<file path="src/rtl/xnort_seqq.sv">
// xnort_seqq: bit-serial XNOR neuron bank.
// Each enabled cycle takes one input bit, data[idx]. Every neuron whose
// weight for that input is unmasked adds 1 when the bit agrees with the
// weight sign. After N steps, each sums slice holds that neuron's XNOR
// popcount. The result then stays frozen until reset.
// Optional build macro: XNORT_SEQQ_SAT_EN. When it is defined, each
// accumulator saturates at 2^B-1. When it is not defined, each
// accumulator wraps modulo 2^B.
module xnort_seqq #(
   parameter int N = 4,
   parameter int M = 4,
   parameter int B = 4,
   parameter logic [N*M-1:0] W_MASK = '1,
   parameter logic [N*M-1:0] W_SIGN = '1
) (
   input  logic           clk,
   input  logic           rst,
   input  logic [N-1:0]   data,
   input  logic           enable,
   output logic [B*M-1:0] sums,
   output logic           done
);

   localparam int IW = (N > 1) ? $clog2(N) : 1;
   localparam logic [IW-1:0] LAST_IDX = IW'(N - 1);

   logic [IW-1:0] r_idx;
   logic          r_done;
   logic          w_step;
   logic          w_data_bit;

   // A step happens only while enabled and before the last input is consumed.
   assign w_step     = enable & ~r_done;
   assign w_data_bit = data[r_idx];
   assign done       = r_done;

   // Step index and completion flag: idx freezes on the final step.
   always_ff @(posedge clk or negedge rst) begin
      if (!rst) begin
         r_idx  <= '0;
         r_done <= 1'b0;
      end else if (w_step) begin
         if (r_idx == LAST_IDX) begin
            r_done <= 1'b1;
         end else begin
            r_idx <= r_idx + IW'(1);
         end
      end
   end

   genvar gi;
   generate
      for (gi = 0; gi < M; gi = gi + 1) begin : g_neuron
         localparam logic [N-1:0] MASK_ROW = W_MASK[gi*N +: N];
         localparam logic [N-1:0] SIGN_ROW = W_SIGN[gi*N +: N];

         logic [B-1:0] r_acc;
         logic         w_term;
         logic [B-1:0] w_acc_next;

         // A masked-out weight contributes nothing, whatever the data bit is.
         assign w_term = MASK_ROW[r_idx] & ~(w_data_bit ^ SIGN_ROW[r_idx]);

`ifdef XNORT_SEQQ_SAT_EN
         assign w_acc_next = (&r_acc) ? r_acc : (r_acc + B'(w_term));
`else
         assign w_acc_next = r_acc + B'(w_term);
`endif

         // Accumulator: advances only on a real step and holds on a stall or after done.
         always_ff @(posedge clk or negedge rst) begin
            if (!rst) begin
               r_acc <= '0;
            end else if (w_step) begin
               r_acc <= w_acc_next;
            end
         end

         assign sums[B*gi +: B] = r_acc;
      end
   endgenerate

endmodule

</file>
<file path="config.mk">
export PLATFORM = ihp-sg13g2
export DESIGN_NAME = xnort_seqq
export DESIGN_NICKNAME = d
export VERILOG_FILES = /design/src/rtl/xnort_seqq.sv
export SDC_FILE = /design/constraint.sdc
export NUM_CORES = 1
export LEC_CHECK = 0
export BUFFER_PORTS_ARGS = -buffer_cell sg13g2_buf_2
export CORE_MARGIN = 25
export CORE_UTILIZATION = 40
export CTS_CLUSTER_DIAMETER = 200
export CTS_CLUSTER_SIZE = 8
export DETAILED_ROUTE_END_ITERATION = 8
export MAX_ROUTING_LAYER = Metal4
export PLACE_DENSITY = 0.61
export RECOVER_POWER = 25
export SYNTH_ARGS = -nofsm -noshare
export SYNTH_HDL_FRONTEND = slang
export SYNTH_SLANG_ARGS = --single-unit
</file>
<file path="constraint.sdc">
create_clock -name clk -period 1.2 [get_ports clk]
set_clock_uncertainty 0.1 [all_clocks]
set_input_delay 0.24 -clock clk [delete_from_list [all_inputs] [get_ports clk]]
set_output_delay 0.24 -clock clk [all_outputs]
set_load 0.02 [all_outputs]
</file>
==> results of run 1 <==
[report_power, final]
part	total, mW	internal [mW]	switching (mW)
sequential	1.33	1.18	0.147
clock	0.221	0.0854	0.136
combinational	0.521	0.236	0.285
total	2.07	1.50	0.567
[per-layer routing]
layer | GRT usage | vias up
Metal5 | - | -
Metal3 | 0.0489 | 3
Metal4 | 0 | 0
Metal1 | - | 327
Metal2 | 0.0843 | 249
[stage by stage]
stage                     setup slack (ns)  hold WS, ns  utilization  instance area, sq um  total power, mW
after floorplan                      0.152        0.195            -                  1580             1.63
after CTS                           0.0766        0.141        0.511                  1910             2.11
after global routing               0.00909        0.127        0.510                  1910             2.20
after global placement              0.0630        0.165        0.497                  1860             1.89
final                               0.0823        0.148        0.510                  1910             2.07
after detailed placement            0.0412        0.167        0.497                  1860             1.89
[cells in the final DEF, fill, tap and decap left out, drive strengths merged]
cell    count
nor2b       2
nor2        1
nand3       6
a21o        1
nand2       5
a21oi      13
nand2b      1
buf        36
mux2        2
xnor2       4
nand3b      1
xor2       12
inv         5
dfrbpq     19
[sequential cells by signal, indices dropped and copies added, names as in the netlist]
register / count
done: 1
g_neuron.r_acc: 16
r_idx: 2
[path summary, 6_finish.rpt]
kind | from | end | slack, ns | depth (start not counted)
worst max-delay path | r_idx[1]$_DFFE_PN0P_ | g_neuron[3].r_acc[2]$_DFFE_PN0P_ | 0.08 | 6
worst min-delay path | enable | done$_DFFE_PN0P_ | 0.15 | 3
worst max register to register | r_idx[1]$_DFFE_PN0P_ | g_neuron[3].r_acc[2]$_DFFE_PN0P_ | 0.08 | 6
worst min register to register | g_neuron[3].r_acc[3]$_DFFE_PN0P_ | g_neuron[3].r_acc[3]$_DFFE_PN0P_ | 0.18 | 1
max in group asynchronous | rst | g_neuron[2].r_acc[3]$_DFFE_PN0P_ | 0.51 | 2
min in group asynchronous | rst | g_neuron[2].r_acc[0]$_DFFE_PN0P_ | 0.20 | 1
[cell type report]
cell class | count | area, sq um | area share
sequential | 19 | 931 | 0.487
multi-input combinational | 48 | 595 | 0.311
timing repair buffer | 31 | 312 | 0.163
clock buffer | 5 | 45.4 | 0.0237
inverter | 4 | 21.8 | 0.0114
clock inverter | 1 | 5.44 | 0.00285
[worst min-delay path: cells and delay by family]
kind | cells | cell delay, ns
buffers and inverters | 1 | 0.07
AND/OR/NAND/NOR | 2 | 0.10
[cell families after synthesis]
group	after synthesis	synth area share
flops	19	0.590
xor+xnor	16	0.147
simple gates	16	0.0898
compound gates	14	0.117
buf+inv	6	0.0322
mux	2	0.0230
==> metrics.md, run 1 <==
| Metric | Value |
|---|---|
| Post-route ant nets | `0` |
| Initial antenna violation count | `0` |
| Critical path required time | `1.16 ns` |
| Post-CTS Setup Bufs | `0` |
| Initial DRT Pass Iterations | `2` |
| Top Family by Delay on Critical Path | `flip-flops` |
| I/O Buffers | `23` |
| Hold Crit Class | `in -> reg` |
| Fill count | `223` |
| Ports | `24` |
| Non-Filler Instances | `108` |
| Routed vias | `579` |
| Register area share after synthesis | `0.590` |
| CTS buffer count | `5` |
| CTS root buffer | `buf_2` |
| Routed length on Metal3 | `1.15 mm` |
| Final min period | `1.12 ns` |
| DR DRC count | `0` |
| Predominant post-synthesis flop cell | `dfrbpq_1` |
| Synthesized net count | `80` |
| Buf/Inv on CP | `2` |
| Largest net degree at the start of global routing | `9` |
| GRT overflow | `0` |
| CTS tree | `built` |
| Vias in the first global route | `664` |
| Post-synth top cells | `19 x dfrbpq_1, 12 x xor2_1, 10 x a21oi_2` |
| Final Max Slew Viols | `0` |
| Highest metal used | `Metal4` |
| Count leader, synth | `dfrbpq_1` |
| Post-CTS Resized | `0` |
| Max VDD drop | `5.37 mV` |
| Setup TNS | `0 ns` |
| Ys Warns | `1` |
| Crit path largest cell delay | `0.23 ns` |
| Core Footprint | `3740 sq um` |
| Metal4 wire length | `7 microns` |
| Final cycle utilization of the critical path | `0.931` |
| Lkg Pwr | `124 nW` |
| Synth Area per Inst | `21.6 sq um` |
| Max-fanout violation count | `0` |
| Well Taps | `0` |
| Synth cell types | `16` |
| MaxCap Viol Count | `0` |
| Actual slew at the worst max-slew pin | `0.217 ns` |
| Detailed Place HPWL | `2.12 mm` |
| Power density cells | `1080 nW/um^2` |
| Chip height | `113 microns` |
| Placed cell count | `102` |
| Hold Fails Final Rpt | `0` |
| Skew-Pair Late Insertion Delay | `0.19 ns` |
| # diodes | `0` |
| Critical Path Most Common Cell | `buf_8` |
| DIE AREA | `12700 sq um` |
| RePlAce Congestion | `0.618` |
| Mapped Area | `1580 sq um` |
| Arr. time, crit path | `1.08 ns` |
| RSZ-0062 raised after global routing | `no` |
| Iter 0 DRT Violations | `26` |
| Status | `finished clean` |
| Detailed Route WL | `2.70 mm` |
| Nets | `116` |
| Area growth from synthesis to layout | `21.2%` |
| Critical path class | `reg -> reg` |
| CP Launch Type | `flip-flop` |
| H-tree depth | `2` |
| Die Width | `113 microns` |
| Share of cells above drive strength 1 | `0.389` |
| Peak fanout along the critical path | `7` |
| Setup crit end kind | `flip-flop` |
| FF+latch count, synth | `19` |
| Post-DR vias/cell | `5.36` |
| Clock Sinks | `19` |
| Worst path cell trace | `mux2_1 -> nand3_1 -> buf_8 -> buf_8 -> a21oi_2 -> xor2_1` |
| Post-synth top area share | `0.590` |
| Slowest CP cell | `dfrbpq_1` |
| Rows | `16` |
| Slew margin rel. | `0.913` |
| Gr usage total | `0.0448` |
| Avg WL per Cell | `25.0 microns` |
| Yosys top cell by area | `dfrbpq_1` |
| Reg clk slew, reported paths | `0.06 ns` |
| Cells after Synth | `73` |
| Fmax | `895 MHz` |
| Hold Buf Count CTS | `0` |
| CTS max path bufs | `2` |
| Metal2 Wirelength | `1.55 mm` |
| First-pass GRT wire length | `4.20 mm` |
| Initial core utilization | `0.421` |
| Final setup violation count | `0` |
| Area contributors post-synth | `dfrbpq_1 59%, xor2_1 11%, a21oi_2 9.2%` |
Power figures use the tool's default switching activity.
==> run 2: changes to the inputs <==
ABC_AREA = 1   (was not set)
CORE_AREA = 25 25 88 91   (was not set)
CORE_MARGIN = not set   (was 25)
CORE_UTILIZATION = not set   (was 40)
DIE_AREA = 0 0 113 116   (was not set)
PLACE_DENSITY = 0.6   (was 0.61)
==> metrics.md, run 2 <==
| Metric | Value |
|---|---|
| Status | `finished clean` |
| Final min period | `1.06 ns (-0.0584 ns)` |
| Skew-Pair Late Insertion Delay | `0.19 ns (about the same)` |
| DIE AREA | `13100 sq um (+3.0%)` |
| GRT overflow | `0 (unchanged)` |
| Max reg flops | `16 (unchanged)` |
| CTS tree | `built` |
| Area growth from synthesis to layout | `18.5%` |
| Largest net degree at the start of global routing | `9 (unchanged)` |
| Vias in the first global route | `640 (-3.6%)` |
| Top reg by flops | `g_neuron.r_acc` |
| Clock Sinks | `19 (unchanged)` |
| FF+latch count, synth | `19 (unchanged)` |
| Post-synth top area share | `0.607 (+0.0168)` |
| Placed cell count | `102 (unchanged)` |
| Initial antenna violation count | `0 (unchanged)` |
| Slew margin rel. | `0.913 (about the same)` |
| Mapped Area | `1530 sq um (-2.8%)` |
| Critical path class | `reg -> reg` |
| Final setup violation count | `0 (unchanged)` |
| Iter 0 DRT Violations | `46 (+77%)` |
| Gr usage total | `0.0415 (-0.00335)` |
| Setup crit end kind | `flip-flop` |
| Initial core utilization | `0.382 (-0.0387)` |
| Power density cells | `604 nW/um^2 (-44%)` |
| Max VDD drop | `4.27 mV (-21%)` |
| CTS max path bufs | `2 (unchanged)` |
| Synth cell types | `17 (+1)` |
| MaxCap Viol Count | `0 (unchanged)` |
| Slowest CP cell | `dfrbpq_1` |
| Lkg Pwr | `144 nW (+16%)` |
| Post-synth top cells | `19 x dfrbpq_1, 13 x xnor2_1, 7 x inv_1` |
| Arr. time, crit path | `1.02 ns (-0.06 ns)` |
| Total power | `1.10 mW (-47%)` |
| Die Width | `113 microns (+0.19%)` |
| Yosys top cell by area | `dfrbpq_1` |
| Chip height | `116 microns (+2.9%)` |
| Hold Buf Count CTS | `0 (unchanged)` |
| Synthesized net count | `83 (+3.8%)` |
| RePlAce Congestion | `0.624 (+0.95%)` |
| Critical path required time | `1.16 ns (about the same)` |
| Crit path largest cell delay | `0.23 ns (about the same)` |
| CP Launch Type | `flip-flop` |
| Setup TNS | `0 ns (unchanged)` |
| Post-DR vias/cell | `5.25 (-2.1%)` |
| Share of cells above drive strength 1 | `0.389 (unchanged)` |
| Ports | `24 (unchanged)` |
| Non-Filler Instances | `108 (unchanged)` |
| Nets | `116 (unchanged)` |
| Most common cell after layout, fill and taps aside | `buf_2` |
| Peak fanout along the critical path | `7 (unchanged)` |
| Detailed Place HPWL | `2.09 mm (-1.4%)` |
| Detailed Route WL | `2.61 mm (-3.5%)` |
| Post-CTS Setup Bufs | `0 (unchanged)` |
| Metal4 wire length | `6 microns (-14%)` |
| Avg WL per Cell | `24.1 microns (-3.5%)` |
| Count leader, synth | `dfrbpq_1` |
| Hold slack final | `0.151 ns (+0.00318 ns)` |
| Commonest cells after routing, fill and taps aside | `29 x buf_2, 18 x dfrbpq_1, 13 x xnor2_1, 8 x inv_1` |
| Routed vias | `567 (-2.1%)` |
| # diodes | `0 (unchanged)` |
| Hold Crit Class | `in -> reg` |
| Critical Path Most Common Cell | `nand2_2` |
| I/O Buffers | `23 (unchanged)` |
| Well Taps | `0 (unchanged)` |
| Final Max Slew Viols | `0 (unchanged)` |
| Actual slew at the worst max-slew pin | `0.219 ns (+0.00151 ns)` |
| Area contributors post-synth | `dfrbpq_1 61%, xnor2_1 12%, nand4_1 3.6%` |
| Cells after Synth | `76 (+4.1%)` |
| Top Family by Delay on Critical Path | `simple AND/OR/NAND/NOR gates` |
| Register area share after synthesis | `0.607 (+0.0168)` |
| CTS buffer count | `5 (unchanged)` |
| Util after Layout | `0.453 (-0.0572)` |
| Rows | `17 (+1)` |
| Synth Area per Inst | `20.2 sq um (-6.6%)` |
| Final cycle utilization of the critical path | `0.883 (-0.0487)` |
| Fmax | `944 MHz (+5.5%)` |
| Fill count | `251 (+13%)` |
| Max-fanout violation count | `0 (unchanged)` |
| RSZ-0062 raised after global routing | `no` |
| Routed length on Metal3 | `1.16 mm (+0.87%)` |
| First-pass GRT wire length | `4.21 mm (+0.19%)` |
| CTS root buffer | `buf_2` |
| H-tree depth | `2 (unchanged)` |
| Worst path cell trace | `inv_2 -> nor2b_2 -> nand2_2 -> nand2_2 -> nand2_2 -> nor2_2 -> xor2_1` |
| Post-CTS Resized | `0 (unchanged)` |
| Initial DRT Pass Iterations | `3 (+1)` |
| Reg clk slew, reported paths | `0.06 ns (about the same)` |
| DR DRC count | `0 (unchanged)` |
| Hold Fails Final Rpt | `0 (unchanged)` |
| Metal2 Wirelength | `1.44 mm (-6.8%)` |
| Predominant post-synthesis flop cell | `dfrbpq_1` |
| Core Footprint | `4010 sq um (+7.1%)` |
| Buf/Inv on CP | `1 (-1)` |
| Ys Warns | `1 (unchanged)` |
| Post-route ant nets | `0 (unchanged)` |
[run 2: cell count changes after synthesis, sizes merged, moves of 2 or more]
| cell | delta |
|---|---|
| xor2 | -9 |
| mux2 | -2 |
| inv | +5 |
| nand2 | +4 |
| nand4 | +5 |
| xnor2 | +9 |
| o21ai | +3 |
| nor2 | +4 |
| a21oi | -13 |
[run 2: metal layers]
layer | vias up | track usage | part of all wire
Metal5 | - | - | 0
Metal4 | 0 | 0 | 0.0023
Metal3 | 2 | 0.0501 | 0.44
Metal2 | 242 | 0.0721 | 0.55
Metal1 | 323 | - | -
[run 2: worst min-delay path: stages]
cell and delay (ns):
buf_2 0.06, inv_1 0.05, o21ai_1 0.06
[run 2: logic make-up (layout without fill, tap and decap cells)]
| group | count (synthesis) | after routing | synth area share |
|---|---|---|---|
| compound gates | 4 | 4 | 0.0260 |
| xor+xnor | 16 | 16 | 0.151 |
| buf+inv | 10 | 42 | 0.0426 |
| flops | 19 | 19 | 0.607 |
| simple gates | 27 | 27 | 0.173 |
[run 2: cell type report]
class                           instances  area, sq um  area share
Sequential cell                        19          933       0.513
Multi-Input combinational cell         47          537       0.296
Timing Repair Buffer                   27          240       0.132
Inverter                                9         56.2      0.0310
Clock buffer                            5         45.4      0.0250
Clock inverter                          1         5.44     0.00300
[run 2: per-stage QoR]
| stage | setup slack (ns) | cell area (sq um) |
|---|---|---|
| 6_report | 0.141 | 1820 |
| 5_1_grt | 0.0454 | 1820 |
| 4_1_cts | 0.0826 | 1820 |
| 3_5_place_dp | 0.0643 | 1770 |
| 3_3_place_gp | 0.0680 | 1770 |
| 2_1_floorplan | 0.210 | 1530 |
[run 2: report_power, final]
part           switching, mW  internal [mW]  total [mW]
Combinational         0.0191         0.0113      0.0304
Clock                  0.133         0.0853       0.219
Sequential           0.00210          0.846       0.849
[run 2: final timing paths]
check                           cells after the start  slack [ns]                                to                              from
worst max-delay path                                7        0.14  g_neuron[3].r_acc[2]$_DFFE_PN0P_              r_idx[1]$_DFFE_PN0P_
worst min-delay path                                3        0.15                  done$_DFFE_PN0P_                            enable
worst max register to register                      7        0.14  g_neuron[3].r_acc[2]$_DFFE_PN0P_              r_idx[1]$_DFFE_PN0P_
worst min register to register                      1        0.18  g_neuron[3].r_acc[3]$_DFFE_PN0P_  g_neuron[3].r_acc[3]$_DFFE_PN0P_
max in group asynchronous                           2        0.49  g_neuron[1].r_acc[3]$_DFFE_PN0P_                               rst
min in group asynchronous                           1        0.22  g_neuron[3].r_acc[1]$_DFFE_PN0P_                               rst
==> run 3: changes to the inputs <==
CAP_MARGIN = 20   (was not set)
REMOVE_ABC_BUFFERS = 1   (was not set)
==> metrics.md, run 3 (synthesis gave the netlist of run 2 again) <==
| Metric | Value |
|---|---|
| Status | `finished clean` |
| Die Width | `113 microns (unchanged)` |
| Hold Fails Final Rpt | `0 (unchanged)` |
| Slowest CP cell | `dfrbpq_1` |
| Critical path required time | `1.18 ns (+0.02 ns)` |
| Critical Path Most Common Cell | `nand2_2` |
| Gr usage total | `0.0448 (+0.00335)` |
| MaxCap Viol Count | `0 (unchanged)` |
| Post-layout instance area | `1840 sq um (+1.1%)` |
| Iter 0 DRT Violations | `33 (-28%)` |
| Max VDD drop | `2.61 mV (-39%)` |
| Arr. time, crit path | `1.04 ns (+0.02 ns)` |
| Critical path class | `reg -> reg` |
| Core Footprint | `4010 sq um (unchanged)` |
| H-tree depth | `2 (unchanged)` |
| Peak fanout along the critical path | `7 (unchanged)` |
| Chip height | `116 microns (unchanged)` |
| DR DRC count | `0 (unchanged)` |
| Avg WL per Cell | `24.7 microns (+2.2%)` |
| Share of cells above drive strength 1 | `0.369 (-0.0195)` |
| Area growth from synthesis to layout | `19.8%` |
| CP Launch Type | `flip-flop` |
| Max reg flops | `16 (unchanged)` |
| CTS max path bufs | `2 (unchanged)` |
| Initial antenna violation count | `0 (unchanged)` |
| Total power | `1.10 mW (+0.10%)` |
| Metal4 GRT Util | `0 (unchanged)` |
| Final cycle utilization of the critical path | `0.884 (about the same)` |
| Top Usage Layer GRT | `Metal2` |
| First-pass GRT wire length | `4.57 mm (+8.5%)` |
| Actual slew at the worst max-slew pin | `0.224 ns (+0.00495 ns)` |
| Crit path largest cell delay | `0.23 ns (about the same)` |
| Placed cell count | `105 (+2.9%)` |
| Largest net degree at the start of global routing | `9 (unchanged)` |
| Power density cells | `598 nW/um^2 (-0.98%)` |
| Hold Path End | `done$_DFFE_PN0P_` |
| Commonest cells after routing, fill and taps aside | `28 x buf_2, 18 x dfrbpq_1, 13 x xnor2_1, 8 x inv_1, 7 x buf_1` |
| Net Sw Frac | `0.142 (+0.000867)` |
| RePlAce Congestion | `0.644 (+3.1%)` |
| Routed vias | `621 (+9.5%)` |
| Post-route ant nets | `0 (unchanged)` |
| Top Family by Delay on Critical Path | `simple AND/OR/NAND/NOR gates` |
| Setup crit end kind | `flip-flop` |
| Fmax | `943 MHz (about the same)` |
| Most common cell after layout, fill and taps aside | `buf_2` |
| Setup TNS | `0 ns (unchanged)` |
| Hold slack final | `0.157 ns (+0.00665 ns)` |
| Max-fanout violation count | `0 (unchanged)` |
| GRT overflow | `0 (unchanged)` |
| Rows | `17 (unchanged)` |
| # diodes | `0 (unchanged)` |
| Vias in the first global route | `710 (+11%)` |
| Hold path start | `enable` |
| Well Taps | `0 (unchanged)` |
| Non-Filler Instances | `111 (+2.8%)` |
| Nets | `119 (+2.6%)` |
| Cell Int Power | `0.943 mW (about the same)` |
| Top reg by flops | `g_neuron.r_acc` |
| Final Max Slew Viols | `0 (unchanged)` |
| Clock Sinks | `19 (unchanged)` |
| Lkg Pwr | `141 nW (-1.8%)` |
| Reg clk slew, reported paths | `0.06 ns (about the same)` |
| Global Route Metal2 Usage | `0.0791 (+0.00703)` |
| CTS buffer count | `5 (unchanged)` |
| Sw power | `0.156 mW (+0.72%)` |
| Post-DR vias/cell | `5.59 (+6.6%)` |
| Final setup violation count | `0 (unchanged)` |
| Buf/Inv on CP | `2 (+1)` |
| Placement Cell Area | `1790 sq um (+1.1%)` |
| Reg2reg setup slack | `0.14 ns (about the same)` |
| Final min period | `1.06 ns (+0.000947 ns)` |
| Initial core utilization | `0.382 (unchanged)` |
| Slew margin rel. | `0.911 (-0.00197)` |
| CTS root buffer | `buf_2` |
| Min setup slack post-route | `0.140 ns (-0.000947 ns)` |
| Hold Crit Class | `in -> reg` |
| Skew-Pair Late Insertion Delay | `0.19 ns (about the same)` |
| Combinational share of power | `0.028 (about the same)` |
| Hold depth | `3 (unchanged)` |
| Detailed Route WL | `2.74 mm (+5.0%)` |
| Worst Reg-to-Reg Cells | `7 (unchanged)` |
| I/O Buffers | `23 (unchanged)` |
| Util after Layout | `0.458 (+0.00498)` |
| Post-Place Worst Slack | `0.0703 ns (+0.00597 ns)` |
| Initial DRT Pass Iterations | `4 (+1)` |
| Sequential cell fraction of total power | `0.772 (about the same)` |
| RSZ-0062 raised after global routing | `no` |
| Clk pwr share | `0.200 (about the same)` |
| FF-to-FF Start | `r_idx[1]$_DFFE_PN0P_` |
| Post-CTS Setup Bufs | `0 (unchanged)` |
| Detailed Place HPWL | `2.20 mm (+5.1%)` |
| Worst path cell trace | `inv_2 -> nor2b_2 -> nand2_2 -> nand2_2 -> buf_2 -> nand4_1 -> xnor2_1` |
| Ports | `24 (unchanged)` |
| R2r endpoint | `g_neuron[0].r_acc[3]$_DFFE_PN0P_` |
| DIE AREA | `13100 sq um (unchanged)` |
| CTS tree | `built` |
| GR Layer Usage Metal3 | `0.0532 (+0.00308)` |
-- run 3: worst max path at each step --
stage,end,slack [ns],depth (start not counted),start
2_1_floorplan,g_neuron[2].r_acc[3]$_DFFE_PN0P_,0.18,5,enable
3_3_place_gp,g_neuron[0].r_acc[3]$_DFFE_PN0P_,0.1,8,data[3]
3_5_place_dp,g_neuron[0].r_acc[3]$_DFFE_PN0P_,0.07,8,data[3]
4_1_cts,g_neuron[0].r_acc[3]$_DFFE_PN0P_,0.08,7,r_idx[0]$_DFFE_PN0P_
5_1_grt,g_neuron[1].r_acc[3]$_DFFE_PN0P_,0.04,7,r_idx[1]$_DFFE_PN0P_
6_report,g_neuron[0].r_acc[3]$_DFFE_PN0P_,0.14,7,r_idx[1]$_DFFE_PN0P_
-- run 3: power groups by stage --
stage                     clock network (mW)  registers [mW]  logic (mW)
after floorplan                            0           0.862      0.0113
after global placement                     0           0.862      0.0303
after detailed placement                   0           0.862      0.0312
after CTS                              0.224           0.848      0.0313
after global routing                   0.251           0.847      0.0346
final                                  0.220           0.849      0.0304
-- run 3: cell type report --
class	instances	area, sq um
multi-input combinational	47	537
sequential	19	933
clock buffer	5	45.4
inverter	9	56.2
timing repair buffer	30	259
fill	256	2170
clock inverter	1	5.44
-- run 3: tightest hold or removal path: stages --
cell	delay [ns]
buf_2	0.06
inv_1	0.05
o21ai_1	0.07
-- run 3: routing by layer --
layer / routed length, microns / share of wire / vias to the layer above
Metal1: - / - / 330
Metal2: 1410 / 0.51 / 281
Metal3: 1290 / 0.47 / 10
Metal4: 34 / 0.012 / 0
Metal5: 0 / 0 / -
-- run 3: timing repair --
| action | 4_1_cts | 5_1_grt |
|---|---|---|
| gates resized for setup | 0 | 1 |
| hold buffers | 0 | 0 |
| setup endpoints to repair | 0 | 1 |
